$ cat src/rtl/mem_lower_pkg.sv
// Shared helpers for the banked 1R1W memory: size arithmetic, base read latency
// and the write-mask lane expansion used by the collision forwarding path.
package mem_lower_pkg;

  localparam int MEM_RD_LAT_BASE = 1;

  // Upper bound on WIDTH supported by the mask expansion helper.
  localparam int MASK_VEC_W = 1024;
  typedef logic [MASK_VEC_W-1:0] mask_vec_t;

  function automatic int clog2_f(input int n);
    int r = 0;
    while ((1 << r) < n) r++;
    return r;
  endfunction

  function automatic int ceil_div(input int a, input int b);
    return (a + b - 1) / b;
  endfunction

  // Lane i of 'lanes' fills bits [i*gran +: gran] of the result.
  function automatic mask_vec_t expand_mask(input mask_vec_t lanes, input int n_lanes,
                                            input int gran);
    mask_vec_t bits = '0;
    for (int i = 0; i < n_lanes; i++) begin
      for (int j = 0; j < gran; j++) begin
        bits[i*gran + j] = lanes[i];
      end
    end
    return bits;
  endfunction

endpackage

$ cat src/rtl/mem_bank.sv
// One BANK_DEPTH x WIDTH storage bank with per-lane write enables and a
// registered read port; each port acts only when its chip enable is high.
module mem_bank
  import mem_lower_pkg::*;
#(
  parameter int BANK_DEPTH = 32,
  parameter int WIDTH      = 64,
  parameter int MASK_GRAN  = 8,
  localparam int BW        = clog2_f(BANK_DEPTH),
  localparam int MW        = WIDTH / MASK_GRAN
) (
  input  logic             clk,
  input  logic             rd_ce,
  input  logic [BW-1:0]    rd_addr,
  output logic [WIDTH-1:0] rd_data,
  input  logic             wr_ce,
  input  logic [BW-1:0]    wr_addr,
  input  logic [WIDTH-1:0] wr_data,
  input  logic [MW-1:0]    wr_mask
);

  logic [WIDTH-1:0] mem [BANK_DEPTH];

  // NOTE: the array has no reset so it maps onto SRAM macros; the read happens
  // with <= so a same-edge write is not yet visible and the old word comes back.
  always_ff @(posedge clk) begin
    if (wr_ce) begin
      for (int i = 0; i < MW; i++) begin
        if (wr_mask[i]) mem[wr_addr][i*MASK_GRAN +: MASK_GRAN] <= wr_data[i*MASK_GRAN +: MASK_GRAN];
      end
    end
    if (rd_ce) rd_data <= mem[rd_addr];
  end

endmodule

$ cat src/rtl/mem_1r1w_masked_banked.sv
// Banked 1R1W masked memory: bank decode, write-first collision forwarding,
// read-valid strobe and sticky out-of-range flag. Define MEM_OUT_REG_EN for latency 2.
module mem_1r1w_masked_banked
  import mem_lower_pkg::*;
#(
  parameter int DEPTH      = 48,
  parameter int WIDTH      = 64,
  parameter int MASK_GRAN  = 8,
  parameter int BANK_DEPTH = 32,
  localparam int NBANKS    = ceil_div(DEPTH, BANK_DEPTH),
  localparam int AW        = clog2_f(DEPTH),
  localparam int BW        = clog2_f(BANK_DEPTH),
  localparam int MW        = WIDTH / MASK_GRAN
) (
  input  logic             clk,
  input  logic             rst_n,
  input  logic [AW-1:0]    R0_addr,
  input  logic             R0_en,
  output logic [WIDTH-1:0] R0_data,
  output logic             R0_valid,
  input  logic [AW-1:0]    W0_addr,
  input  logic             W0_en,
  input  logic [WIDTH-1:0] W0_data,
  input  logic [MW-1:0]    W0_mask,
  output logic             err_oob,
  input  logic             err_clr
);

`ifdef MEM_OUT_REG_EN
  localparam int RD_LAT = MEM_RD_LAT_BASE + 1;
`else
  localparam int RD_LAT = MEM_RD_LAT_BASE;
`endif

  localparam int KW = (AW > BW) ? AW - BW : 1;
  localparam logic [AW:0] DEPTH_V = (AW+1)'(DEPTH);

  logic             r_range, w_range, r_in, w_in, collide;
  logic [KW-1:0]    r_bank, w_bank;
  logic [BW-1:0]    r_off, w_off;
  logic [WIDTH-1:0] w_bits;
  logic [WIDTH-1:0] bank_rd [NBANKS];

  assign r_range = ({1'b0, R0_addr} < DEPTH_V);
  assign w_range = ({1'b0, W0_addr} < DEPTH_V);
  assign r_in    = R0_en && r_range;
  assign w_in    = W0_en && w_range;
  assign r_bank  = KW'(R0_addr >> BW);
  assign w_bank  = KW'(W0_addr >> BW);
  assign r_off   = BW'(R0_addr);
  assign w_off   = BW'(W0_addr);
  assign collide = r_in && W0_en && (R0_addr == W0_addr);
  assign w_bits  = WIDTH'(expand_mask(mask_vec_t'(W0_mask), MW, MASK_GRAN));

  for (genvar b = 0; b < NBANKS; b++) begin : g_bank
    mem_bank #(
      .BANK_DEPTH(BANK_DEPTH),
      .WIDTH     (WIDTH),
      .MASK_GRAN (MASK_GRAN)
    ) u_bank (
      .clk    (clk),
      .rd_ce  (r_in && (r_bank == KW'(b))),
      .rd_addr(r_off),
      .rd_data(bank_rd[b]),
      .wr_ce  (w_in && (w_bank == KW'(b))),
      .wr_addr(w_off),
      .wr_data(W0_data),
      .wr_mask(W0_mask)
    );
  end

  // Request-cycle state; held between reads so the output mux holds its value.
  logic             rd_vld_q, rd_zero_q, coll_q;
  logic [KW-1:0]    rd_bank_q;
  logic [WIDTH-1:0] fwd_bits_q, fwd_data_q;

  always_ff @(posedge clk or negedge rst_n) begin
    if (!rst_n) begin
      rd_vld_q   <= 1'b0;
      rd_zero_q  <= 1'b1;
      rd_bank_q  <= '0;
      coll_q     <= 1'b0;
      fwd_bits_q <= '0;
      fwd_data_q <= '0;
    end else begin
      rd_vld_q <= R0_en;
      if (R0_en) begin
        rd_zero_q  <= !r_range;
        rd_bank_q  <= r_bank;
        coll_q     <= collide;
        fwd_bits_q <= w_bits;
        fwd_data_q <= W0_data;
      end
    end
  end

  logic [WIDTH-1:0] rd_word;

  // NOTE: rd_word gets a default before any branch so no latch is inferred.
  always_comb begin
    rd_word = '0;
    if (!rd_zero_q) begin
      for (int b = 0; b < NBANKS; b++) begin
        if (rd_bank_q == KW'(b)) rd_word = bank_rd[b];
      end
      if (coll_q) rd_word = (fwd_bits_q & fwd_data_q) | (~fwd_bits_q & rd_word);
    end
  end

  always_ff @(posedge clk or negedge rst_n) begin
    if (!rst_n) begin
      err_oob <= 1'b0;
    end else if ((R0_en && !r_range) || (W0_en && !w_range)) begin
      err_oob <= 1'b1;
    end else if (err_clr) begin
      err_oob <= 1'b0;
    end
  end

  if (RD_LAT > MEM_RD_LAT_BASE) begin : g_out_reg
    logic [WIDTH-1:0] out_data_q;
    logic             out_vld_q;

    always_ff @(posedge clk or negedge rst_n) begin
      if (!rst_n) begin
        out_vld_q  <= 1'b0;
        out_data_q <= '0;
      end else begin
        out_vld_q <= rd_vld_q;
        if (rd_vld_q) out_data_q <= rd_word;
      end
    end

    assign R0_valid = out_vld_q;
    assign R0_data  = out_data_q;
  end else begin : g_comb_out
    assign R0_valid = rd_vld_q;
    assign R0_data  = rd_word;
  end

endmodule
$ cat config.mk
export PLATFORM = ihp-sg13g2
export DESIGN_NAME = mem_1r1w_masked_banked
export DESIGN_NICKNAME = d
export VERILOG_FILES = /design/src/rtl/mem_lower_pkg.sv /design/src/rtl/mem_bank.sv /design/src/rtl/mem_1r1w_masked_banked.sv
export SDC_FILE = /design/constraint.sdc
export NUM_CORES = 2
export LEC_CHECK = 0
export BUFFER_PORTS_ARGS = -buffer_cell sg13g2_buf_2
export CAP_MARGIN = 20
export CORE_MARGIN = 22
export CORE_UTILIZATION = 40
export CTS_BUF_LIST = sg13g2_buf_8
export DETAILED_ROUTE_END_ITERATION = 8
export PLACE_DENSITY = 0.65
export REMOVE_ABC_BUFFERS = 1
export SYNTH_ARGS = -nofsm -noshare
export SYNTH_HDL_FRONTEND = slang
export SYNTH_SLANG_ARGS = --single-unit
export TNS_END_PERCENT = 30
$ cat constraint.sdc
create_clock -name clk -period 3.1 [get_ports clk]
set_input_delay 0.155 -clock clk [delete_from_list [all_inputs] [get_ports clk]]
set_output_delay 0.155 -clock clk [all_outputs]
set_load 0.005 [all_outputs]
$ cat ihp-sg13g2_excerpts/config.mk
# Excerpt of ihp-sg13g2/config.mk
# A value set with ?= is a default, which the design's own settings replace.
export DONT_USE_CELLS += \
sg13g2_lgcp_1 \
sg13g2_sighold \
sg13g2_slgcp_1 \
sg13g2_dfrbp_2
export MIN_ROUTING_LAYER    ?= Metal2
export MAX_ROUTING_LAYER    ?= Metal5
$ cat ihp-sg13g2_excerpts/tech.lef
# Excerpt of ihp-sg13g2/lef/sg13g2_tech.lef
LAYER Metal2
  TYPE ROUTING ;
  DIRECTION VERTICAL ;
  PITCH 0.48 ;
  WIDTH 0.20 ;
END Metal2
LAYER Metal3
  TYPE ROUTING ;
  DIRECTION HORIZONTAL ;
  PITCH 0.42 ;
  WIDTH 0.20 ;
END Metal3
LAYER Metal4
  TYPE ROUTING ;
  DIRECTION VERTICAL ;
  PITCH 0.48 ;
  WIDTH 0.20 ;
END Metal4
LAYER Metal5
  TYPE ROUTING ;
  DIRECTION HORIZONTAL ;
  PITCH 0.42 ;
  WIDTH 0.20 ;
END Metal5
# Excerpt of ihp-sg13g2/lef/sg13g2_stdcell.lef
SITE CoreSite
  CLASS CORE ;
  SIZE 0.48 BY 3.78 ;
END CoreSite
$ cat ihp-sg13g2_excerpts/setRC.tcl
# Excerpt of ihp-sg13g2/setRC.tcl
# kohm/um and pF/um, for estimates until the routed wires are extracted.
set_layer_rc -layer Metal2 -resistance 2.53519E-03 -capacitance 1.69121E-04
set_layer_rc -layer Metal3 -resistance 1.54329E-03 -capacitance 1.82832E-04
set_layer_rc -layer Metal4 -resistance 6.31424E-04 -capacitance 1.66454E-04
set_layer_rc -layer Metal5 -resistance 6.84051E-04 -capacitance 8.57431E-05
set_wire_rc -signal -resistance 2.07259E-03 -capacitance 1.73072E-04
set_wire_rc -clock -resistance 2.48603E-03 -capacitance 1.44812E-04
$ cat ihp-sg13g2_excerpts/cells.lib
/* Parts of the Liberty data used for synthesis and timing (excerpt, values as in the source). It
   holds, for a selection of cell families, the type with the most instances after synthesis. It
   also covers part of the worst setup path after layout. Some of that path's arcs have their delay
   table, with only the index points near the path's slews and loads. The other tables are samples,
   cut to their first index points. Everything else is left out. */
/* ihp-sg13g2/lib/sg13g2_stdcell_typ_1p20V_25C.lib */
library (sg13g2_stdcell_typ_1p20V_25C) {
  delay_model : table_lookup;
  capacitive_load_unit (1,pf);
  leakage_power_unit : "1pW";
  time_unit : "1ns";
  voltage_unit : "1V";
  input_threshold_pct_fall : 50;
  input_threshold_pct_rise : 50;
  nom_temperature : 25;
  nom_voltage : 1.2;
  output_threshold_pct_fall : 50;
  output_threshold_pct_rise : 50;
  slew_lower_threshold_pct_fall : 20;
  slew_lower_threshold_pct_rise : 20;
  slew_upper_threshold_pct_fall : 80;
  slew_upper_threshold_pct_rise : 80;
  operating_conditions (sg13g2_stdcell_typ_1p20V_25C) {
    process : 1;
    temperature : 25;
    voltage : 1.2;
  }
  lu_table_template (TIMING_DELAY_7x7ds1) {
    variable_1 : input_net_transition;
    variable_2 : total_output_net_capacitance;
  }
  power_lut_template (passive_POWER_7x1ds1) {
    variable_1 : input_transition_time;
  }
  cell (sg13g2_a21oi_1) {
    area : 9.072;
    pin (Y) {
      direction : "output";
      function : "!((A1*A2)+B1)";
      max_capacitance : 0.3;
      timing () {
        related_pin : "A2";
        timing_sense : negative_unate;
        timing_type : combinational;
        cell_rise (TIMING_DELAY_7x7ds1) {
          index_1 ("0.0186, 0.0966");
          index_2 ("0.001, 0.0234");
          values ( \
            "0.0549455, 0.186451", \
            "0.0831245, 0.219637" \
          );
        }
      }
    }
    pin (A1) {
      direction : "input";
      capacitance : 0.00301392;
    }
    pin (A2) {
      direction : "input";
      capacitance : 0.00304949;
    }
    pin (B1) {
      direction : "input";
      capacitance : 0.00287829;
    }
  }
  cell (sg13g2_and2_1) {
    area : 9.072;
    pin (X) {
      direction : "output";
      function : "(A*B)";
      max_capacitance : 0.3;
      timing () {
        related_pin : "A";
        timing_sense : positive_unate;
        timing_type : combinational;
        cell_rise (TIMING_DELAY_7x7ds1) {
          index_1 ("0.0186, 0.0966, 0.174");
          index_2 ("0.001, 0.0234");
          values ( \
            "0.0662975, 0.135082", \
            "0.0984872, 0.168245", \
            "0.119611, 0.190195" \
          );
        }
      }
    }
    pin (A) {
      direction : "input";
      capacitance : 0.00254256;
    }
    pin (B) {
      direction : "input";
      capacitance : 0.00253612;
    }
  }
  cell (sg13g2_buf_1) {
    area : 7.2576;
    pin (X) {
      direction : "output";
      function : "A";
      max_capacitance : 0.3;
      timing () {
        related_pin : "A";
        timing_sense : positive_unate;
        timing_type : combinational;
        cell_rise (TIMING_DELAY_7x7ds1) {
          index_1 ("0.0966, 0.174, 0.3294, 0.6408, 1.263");
          index_2 ("0.001, 0.0234, 0.039, 0.0648, 0.108, 0.18, 0.3");
          values ( \
            "0.0829743, 0.149228, 0.192875, 0.26469, 0.385024, 0.585176, 0.91895", \
            "0.103788, 0.170779, 0.214343, 0.286279, 0.406452, 0.606907, 0.940268", \
            "0.132908, 0.202704, 0.246186, 0.317797, 0.437829, 0.63809, 0.971759", \
            "0.172056, 0.249008, 0.292117, 0.363637, 0.483223, 0.683356, 1.01661", \
            "0.224761, 0.315172, 0.358203, 0.429152, 0.5489, 0.747993, 1.08054" \
          );
        }
      }
    }
    pin (A) {
      direction : "input";
      capacitance : 0.00226339;
    }
  }
  cell (sg13g2_buf_2) {
    area : 9.072;
    pin (X) {
      direction : "output";
      function : "A";
      max_capacitance : 0.6;
      timing () {
        related_pin : "A";
        timing_sense : positive_unate;
        timing_type : combinational;
        cell_rise (TIMING_DELAY_7x7ds1) {
          index_1 ("0.0186, 0.0966, 0.174");
          index_2 ("0.001, 0.0468");
          values ( \
            "0.0560683, 0.126202", \
            "0.0935084, 0.164723", \
            "0.117733, 0.190429" \
          );
        }
      }
    }
    pin (A) {
      direction : "input";
      capacitance : 0.00261926;
    }
  }
  cell (sg13g2_buf_8) {
    area : 23.5872;
    cell_leakage_power : 692.69;
    pin (X) {
      direction : "output";
      function : "A";
      max_capacitance : 2.4;
    }
    pin (A) {
      direction : "input";
      capacitance : 0.00856578;
    }
  }
  cell (sg13g2_dfrbpq_1) {
    area : 48.9888;
    cell_leakage_power : 510.516;
    pin (Q) {
      direction : "output";
      function : "IQ";
      max_capacitance : 0.3;
      timing () {
        related_pin : "CLK";
        timing_sense : non_unate;
        timing_type : rising_edge;
        cell_rise (TIMING_DELAY_7x7ds1) {
          index_1 ("0.0186, 0.0966, 0.174");
          index_2 ("0.0648, 0.108");
          values ( \
            "0.336742, 0.456284", \
            "0.374646, 0.494267", \
            "0.400172, 0.519756" \
          );
        }
      }
    }
    pin (CLK) {
      direction : "input";
      capacitance : 0.00276968;
      internal_power () {
        rise_power (passive_POWER_7x1ds1) {
          index_1 ("0.0186, 0.0966");
          values ( \
            "0.0110468, 0.0106605" \
          );
        }
      }
    }
    pin (D) {
      direction : "input";
      capacitance : 0.00141962;
    }
    pin (RESET_B) {
      direction : "input";
      capacitance : 0.00508666;
    }
    ff (IQ,IQN) {
      clear : "RESET_B'";
      clocked_on : "CLK";
      next_state : "D";
    }
  }
  cell (sg13g2_mux2_1) {
    area : 18.144;
    cell_leakage_power : 246.339;
    pin (X) {
      direction : "output";
      function : "(!S*A0)+(S*A1)";
      max_capacitance : 0.3;
    }
    pin (A0) {
      direction : "input";
      capacitance : 0.00278055;
    }
    pin (A1) {
      direction : "input";
      capacitance : 0.00288461;
    }
    pin (S) {
      direction : "input";
      capacitance : 0.00505031;
    }
  }
  cell (sg13g2_nor2_1) {
    area : 7.2576;
    cell_leakage_power : 82.9235;
    pin (Y) {
      direction : "output";
      function : "!(A+B)";
      max_capacitance : 0.3;
    }
    pin (A) {
      direction : "input";
      capacitance : 0.00304068;
    }
    pin (B) {
      direction : "input";
      capacitance : 0.00291906;
    }
  }
  cell (sg13g2_o21ai_1) {
    area : 9.072;
    cell_leakage_power : 126.64;
    pin (Y) {
      direction : "output";
      function : "!((A1+A2)*B1)";
      max_capacitance : 0.3;
    }
    pin (A1) {
      direction : "input";
      capacitance : 0.00337155;
    }
    pin (A2) {
      direction : "input";
      capacitance : 0.0033406;
    }
    pin (B1) {
      direction : "input";
      capacitance : 0.00320963;
    }
  }
}
### Word-level counts from Yosys, hierarchy flattened

Memories as Yosys holds them, arrays and structs flattened. A register that Yosys moved wholly into a read port is not among the register bits.
Cells that the tools add are included.

* order comparisons: 2
* mux-type cells: 46
* reductions and logical operators: 14
* shift-type cells: 0
* $mul: 0
* add/sub/neg operators: 0
* div/mod/pow operators: 0
* equal/unequal tests: 1
* bitwise logic cells: 6

Operators by type and width (number)
* $mux 64: 4
* $and 64x64->64: 2
* $not 64->64: 1
* $or 64x64->64: 1
* $mux 1: 42
* $lt 6x6->1 const B: 2
* $logic_and 1x1->1: 10
* $eq 6x6->1: 1
* $logic_not 1->1: 2
* $not 1->1: 2
* $reduce_bool 2->1: 1
* $logic_or 1x1->1: 1

* latch bits: 0
* input port bits: 89
* word-level logic and storage cells: 78
* ROM bits: 0
* flip-flop bits (word level): 126
* memories: 2
* memory bits (writable): 4096

Memories
* g_bank[0].u_bank.mem: words 32, width 64, read ports 1, clocked after memory_dff 1, write ports 1, line mem_bank.sv:22 `logic [WIDTH-1:0] mem [BANK_DEPTH];`
* g_bank[1].u_bank.mem: words 32, width 64, read ports 1, clocked after memory_dff 1, write ports 1, line mem_bank.sv:22

### Depth between registers and ports, before layout

* depth in word-level cells: 6
* gate-level depth with buffers: 10
* gate-level depth less buffers: 5

### Cells and area by module

Synthesis repeated with hierarchy kept, for this count alone.

* cell total of the unflattened synthesis: 13463
* area, all modules: 372986.9 µm²

By module, submodules not included
* mem_bank (g_bank[1].u_bank): cells each 6446, area an instance 183626.6 µm², seq. area each 103464.3 µm², instances 1
* mem_bank (g_bank[0].u_bank): cells each 6474, area an instance 180351.8 µm², seq. area each 103464.3 µm², instances 1
* mem_1r1w_masked_banked: cells each 543, area an instance 9008.5 µm², seq. area each 3772.1 µm², instances 1

### Worst setup path after synthesis

Ideal clock, no wire load.

* path kind: input-to-reg
* from: in R0_addr[2]
* to: reg g_bank[1].u_bank.rd_data[10], read port of g_bank[1].u_bank.mem
* slack: 1890 ps
* stages: 7
* arrival: 1088 ps
* cell sequence: buf_16 > buf_16 > buf_8 > buf_4 > mux4_1 > mux4_1 > mux2_1

* longest elaborated chain between the ends: 3

RTL lines
* start: declaration: line mem_1r1w_masked_banked.sv:17 `input logic [AW-1:0] R0_addr,`
* $lt 6x6->1: line mem_1r1w_masked_banked.sv:44 `assign r_range = ({1'b0, R0_addr} < DEPTH_V);`
* $logic_and 1x1->1: line mem_1r1w_masked_banked.sv:46 `assign r_in = R0_en && r_range;`
* $logic_and 1x1->1: line mem_1r1w_masked_banked.sv:62 `.rd_ce (r_in && (r_bank == KW'(b))),`
* end: declaration: line mem_bank.sv:15 `output logic [WIDTH-1:0] rd_data,`

Several ways; a longest one is shown, not always the timed one.
A chain may end at the register's enable or synchronous reset.

### Worst setup path in the final report

* from: reg rd_bank_q
* to: out R0_data[37]

* longest elaborated chain between the ends: 6

RTL lines
* start: declaration: line mem_1r1w_masked_banked.sv:74 `logic [KW-1:0] rd_bank_q;`
* start signal: assignment: line mem_1r1w_masked_banked.sv:89 `rd_bank_q <= r_bank;`
* $mux 64 (*): line mem_1r1w_masked_banked.sv:104 `if (rd_bank_q == KW'(b)) rd_word = bank_rd[b];`
* $mux 64 (*): line mem_1r1w_masked_banked.sv:102 `if (!rd_zero_q) begin`
* $and 64x64->64: line mem_1r1w_masked_banked.sv:106 `if (coll_q) rd_word = (fwd_bits_q & fwd_data_q) | (~fwd_bits_q & rd_word);`
* $or 64x64->64: line mem_1r1w_masked_banked.sv:106
* $mux 64 (*): line mem_1r1w_masked_banked.sv:106
* $mux 64 (*): line mem_1r1w_masked_banked.sv:102
* end: declaration: line mem_1r1w_masked_banked.sv:19 `output logic [WIDTH-1:0] R0_data,`

Mark *: on every way between the ends. The rest lies on a longest branch, timed or not. The select of a mux whose other input is x is not followed.

### The excerpt's cells in the synthesized netlist

Instances and area
* mux2_1: number 3288, area 59657.5 µm²
* dfrbpq_1: number 3277, area 160536.3 µm²
* buf_8: number 420, area 9906.6 µm²
* buf_1: number 349, area 2532.9 µm²
* o21ai_1: number 301, area 2730.7 µm²
* nor2_1: number 259, area 1879.7 µm²
* a21oi_1: number 152, area 1378.9 µm²
* buf_2: number 145, area 1315.4 µm²
* and2_1: number 139, area 1261.0 µm²
* other types (29): number 1998, area 44183.6 µm²
* all cells: number 10328, area 285382.7 µm²

### Worst setup path after layout, arc by arc

Extracted parasitics: loads include the wires, and delays are computed at the effective capacitance, not at the whole load.

* path kind: reg-to-output
* clock arrival at the launching flip-flop: 0.6230 ns

Arcs
* dfrbpq_1: arc CLK -> Q, transitions rise -> rise, wire delay to the input 0.0000 ns, input transition 0.0372 ns, output load 0.0723 pF, arc delay 0.3655 ns
* buf_1: arc A -> X, transitions rise -> rise, wire delay to the input 0.0001 ns, input transition 0.2958 ns, output load 0.1982 pF, arc delay 0.6738 ns
* buf_1: arc A -> X, transitions rise -> rise, wire delay to the input 0.0068 ns, input transition 0.8048 ns, output load 0.0270 pF, arc delay 0.2764 ns
* and2_1: arc A -> X, transitions rise -> rise, wire delay to the input 0.0002 ns, input transition 0.1228 ns, output load 0.0132 pF, arc delay 0.1435 ns
* a21oi_1: arc B1 -> Y, transitions rise -> fall, wire delay to the input 0.0003 ns, input transition 0.0662 ns, output load 0.0067 pF, arc delay 0.0524 ns
* a21oi_1: arc A2 -> Y, transitions fall -> rise, wire delay to the input 0.0001 ns, input transition 0.0635 ns, output load 0.0086 pF, arc delay 0.1167 ns
* and2_1: arc B -> X, transitions rise -> rise, wire delay to the input 0.0002 ns, input transition 0.0967 ns, output load 0.0325 pF, arc delay 0.1962 ns
* buf_2: arc A -> X, transitions rise -> rise, wire delay to the input 0.0013 ns, input transition 0.1393 ns, output load 0.0100 pF, arc delay 0.1209 ns

* arrival: 2.5777 ns
* data required time: 2.9450 ns
* slack: 0.3673 ns

==> results.md <==
- Status: complete, but fails checks
- Failing checks: fanout limit
- Seq pwr share: 67.6%
- Clk network pwr share: 25.2%
- Critical Path Start Type: register
- Die Height: 889 µm
- Final Critical Period: 2.73 ns
- Combinational Power Share: 7.2%
- Rel. slew slack: 56.2%
- Worst r2r path cells: 5
- Max Cap Viol: 0
- DR WL/cell: 42.9 µm
- Critical-path cell list: buf_1 -> buf_1 -> and2_1 -> a21oi_1 -> a21oi_1 -> and2_1 -> buf_2
- Pre-CTS WS: 0.354 ns
- Core area: 712000 µm²
- CTS Buffer Depth: 4
- Syn avg cell area: 27.6 µm²
- Final worst slack: 0.367 ns
- YS warnings: 3
- Setup Skew: 0.0244 ns
- GP Congestion: 0.489
- Largest net degree at the start of global routing: 17
- Critical path data arrival time: 2.58 ns
- Hold Vio Cnt, Final: 0
- Area fraction in compound gates after synthesis: 2.18%
- Antenna violations before repair: 9
- Most common cell after layout, fill and taps aside: mux2_1
- Sw power: 15.3 mW
- Synth cell types: 38
- Number of global-route vias before repair: 95900
- Die X-Extent: 889 µm
- Root buffer cell: buf_8
- Worst path depth: 7
- Least-Margin Pin Slew: 1.10 ns
- Final core occ: 44.1%
- Int Power: 77.0 mW
- Sequential area share after synthesis: 56.3%
- Metal3 usage: 17.0%
- CP Capture Type: output port
- Slowest CP cell: buf_1
- Fin crit share: 88.2%
- First-pass DRT Iterations: 5
- HPWL after DPL: 462000 µm
- Worst-path maximum fanout: 8
- Final Non-Filler Cells: 14300
- Sw Ratio: 16.5%
- Synthesis-to-layout area growth: 10.1%
- Share of layout cells above drive strength 1: 7.75%
- Power density cells: 294 nW/µm²
- Tapcells: 0
- Routed Antenna Nets: 0
- Vias per cell: 6.20
- Main combinational cell family by area after synthesis: multiplexers
- GR peak layer: Metal2
- Post-cts repair resize count: 0
- Num CTS Buffers: 480
- PortBufs: 154
- Synth Register Bits: 3277
- Row count: 223
- Metal4 Track Usage GR: 0.245%
- IO Count: 155
- Placed cell count: 13600
- Metal2 Track Usage GR: 21.6%
- Via count: 88500
- CP bufs+invs: 3
- Fin nets: 14300
- Slew Limit Fails: 0
- XOR/XNOR share of the synthesized area: 0.0203%
- Fmax: 366 MHz
- Crit path kind: reg2out
- FILL cells: 39600
- Final WL: 612000 µm
- TritonCTS clock tree: built
- Maximum vdd drop: 8250 µV
- Simple-Gate Fraction of Synth Area: 3.50%
- 1st-iter DRT viols: 4337
- RSZ-0062 raised after global routing: false
- Hold Slack: 0.106 ns
- Initial Util: 40.1%
- Hold Crit Class: in2async
- Final setup fails: 0
- Post-CTS Setup Bufs: 0
- Max-fanout violation count: 5
- Synthesized instance count: 10300
- Commonest cells after routing, fill and taps aside: 3288 x mux2_1, 3277 x dfrbpq_1, 3200 x tiehi
- Total clock sinks: 3277
- Mapped Area: 285000 µm²
- Grt ovf: 0
- Worst EP required: 2.94 ns
- Cts hold-fix bufs: 94
- First-pass GRT wire length: 854000 µm
- H-tree Lvls: 6
- Delay-heaviest family, CP: buffers and inverters
- DRC: 0
- Final TNS setup: 0 ns
- Clock latency on the worst-skew pair: 0.62 ns
- Die area: 790000 µm²
- Post-synthesis mux area share: 31.1%
- Worst-path clk slew: 0.04 ns
- Lkg Pwr: 26700 nW
- GRT Util Overall: 9.61%
- Crit path largest cell delay: 0.67 ns
[routing by layer]
metal,routed length (µm),part of all wire (%)
Metal2,304000,50
Metal3,294000,48
Metal4,13000,2.1
Metal5,1060,0.17
[metrics by stage]
step           cell area, µm²  total power, mW
2_1_floorplan          289000             66.4
3_3_place_gp           300000             69.4
3_5_place_dp           300000             69.5
4_1_cts                314000             92.2
5_1_grt                314000             94.5
6_report               314000             92.3
[path summary, 6_finish.rpt]
check                                              from                      endpoint  slack, ns
hold reg to reg             g_bank[0].u_bank.mem[6][62]   g_bank[0].u_bank.mem[6][62]       0.31
setup reg to reg           g_bank[0].u_bank.mem[13][12]  g_bank[0].u_bank.rd_data[12]       1.76
setup / recovery                              rd_bank_q                   R0_data[37]       0.37
min in group clk                            W0_data[47]   g_bank[0].u_bank.mem[8][47]       0.20
max in group asynchronous                         rst_n                 fwd_data_q[2]       2.37
hold / removal                                    rst_n                fwd_data_q[56]       0.11
[flip-flops by register name, indices dropped and copies added, names as in the netlist]
signal / flops
fwd_bits_q: 8
g_bank.u_bank.mem: 3072
err_oob: 1
R0_valid: 1
g_bank.u_bank.rd_data: 128
fwd_data_q: 64
coll_q: 1
rd_zero_q: 1
rd_bank_q: 1
[layout make-up]
cell class	instances	area, µm²	area share, %
Sequential cell	3277	161000	51.1
Clock inverter	5	38.1	0.0121
Tie cell	3200	23200	7.39
Timing Repair Buffer	1475	12800	4.09
Antenna cell	4	21.8	0.00693
Clock buffer	517	12200	3.88
Multi-Input combinational cell	5782	105000	33.5
Inverter	16	116	0.0370
[synth_stat cells (all sizes together)]
| library cell | n | share of area, % |
|---|---|---|
| buf | 1252 | 6.9 |
| nor3 | 14 | 0.055 |
| nand3 | 17 | 0.054 |
| nor2b | 23 | 0.078 |
| and2 | 140 | 0.45 |
| o21ai | 301 | 0.96 |
| nand4 | 8 | 0.031 |
| tiehi | 1 | 0.0025 |
| nor2 | 470 | 1.5 |
| a21oi | 152 | 0.48 |
| nand2b | 191 | 0.61 |
| xnor2 | 4 | 0.020 |
| or4 | 2 | 0.010 |
| a21o | 5 | 0.022 |
| nor4 | 19 | 0.072 |
| or3 | 2 | 0.0089 |
| nand3b | 4 | 0.018 |
| dfrbpq | 3277 | 56 |
| a221oi | 93 | 0.47 |
| inv | 16 | 0.041 |
| mux2 | 3288 | 21 |
| and4 | 1 | 0.0051 |
| nand2 | 109 | 0.31 |
| a22oi | 65 | 0.25 |
| mux4 | 767 | 10 |
| and3 | 3 | 0.013 |
| or2 | 104 | 0.33 |
[logic make-up (layout without fill, tap and decap cells)]
family	count (synthesis)	after routing
other	1	3204
flip-flops	3277	3277
XOR/XNOR	4	4
buffers and inverters	1268	2013
multiplexers	4055	4055
AND/OR/NAND/NOR	1107	1107
AO/OA/AOI/OAI	616	616
[worst reg2reg max path: stages (launching register included)]
cell and delay (ns):
dfrbpq_1 0.19, nand2b_1 0.07, o21ai_1 0.18, a221oi_1 0.39, a221oi_1 0.19, a221oi_1 0.16
[power by group through the flow]
stage               clock, mW  combinational, mW  sequential (mW)
finish                   23.2               6.67             62.4
CTS                      23.2               6.62             62.4
floorplan                   0               4.00             62.4
detailed placement          0               6.50             63.0
global route             24.7               7.22             62.6
global placement            0               6.46             62.9
No activity file was read; power rests on OpenSTA's default activity.
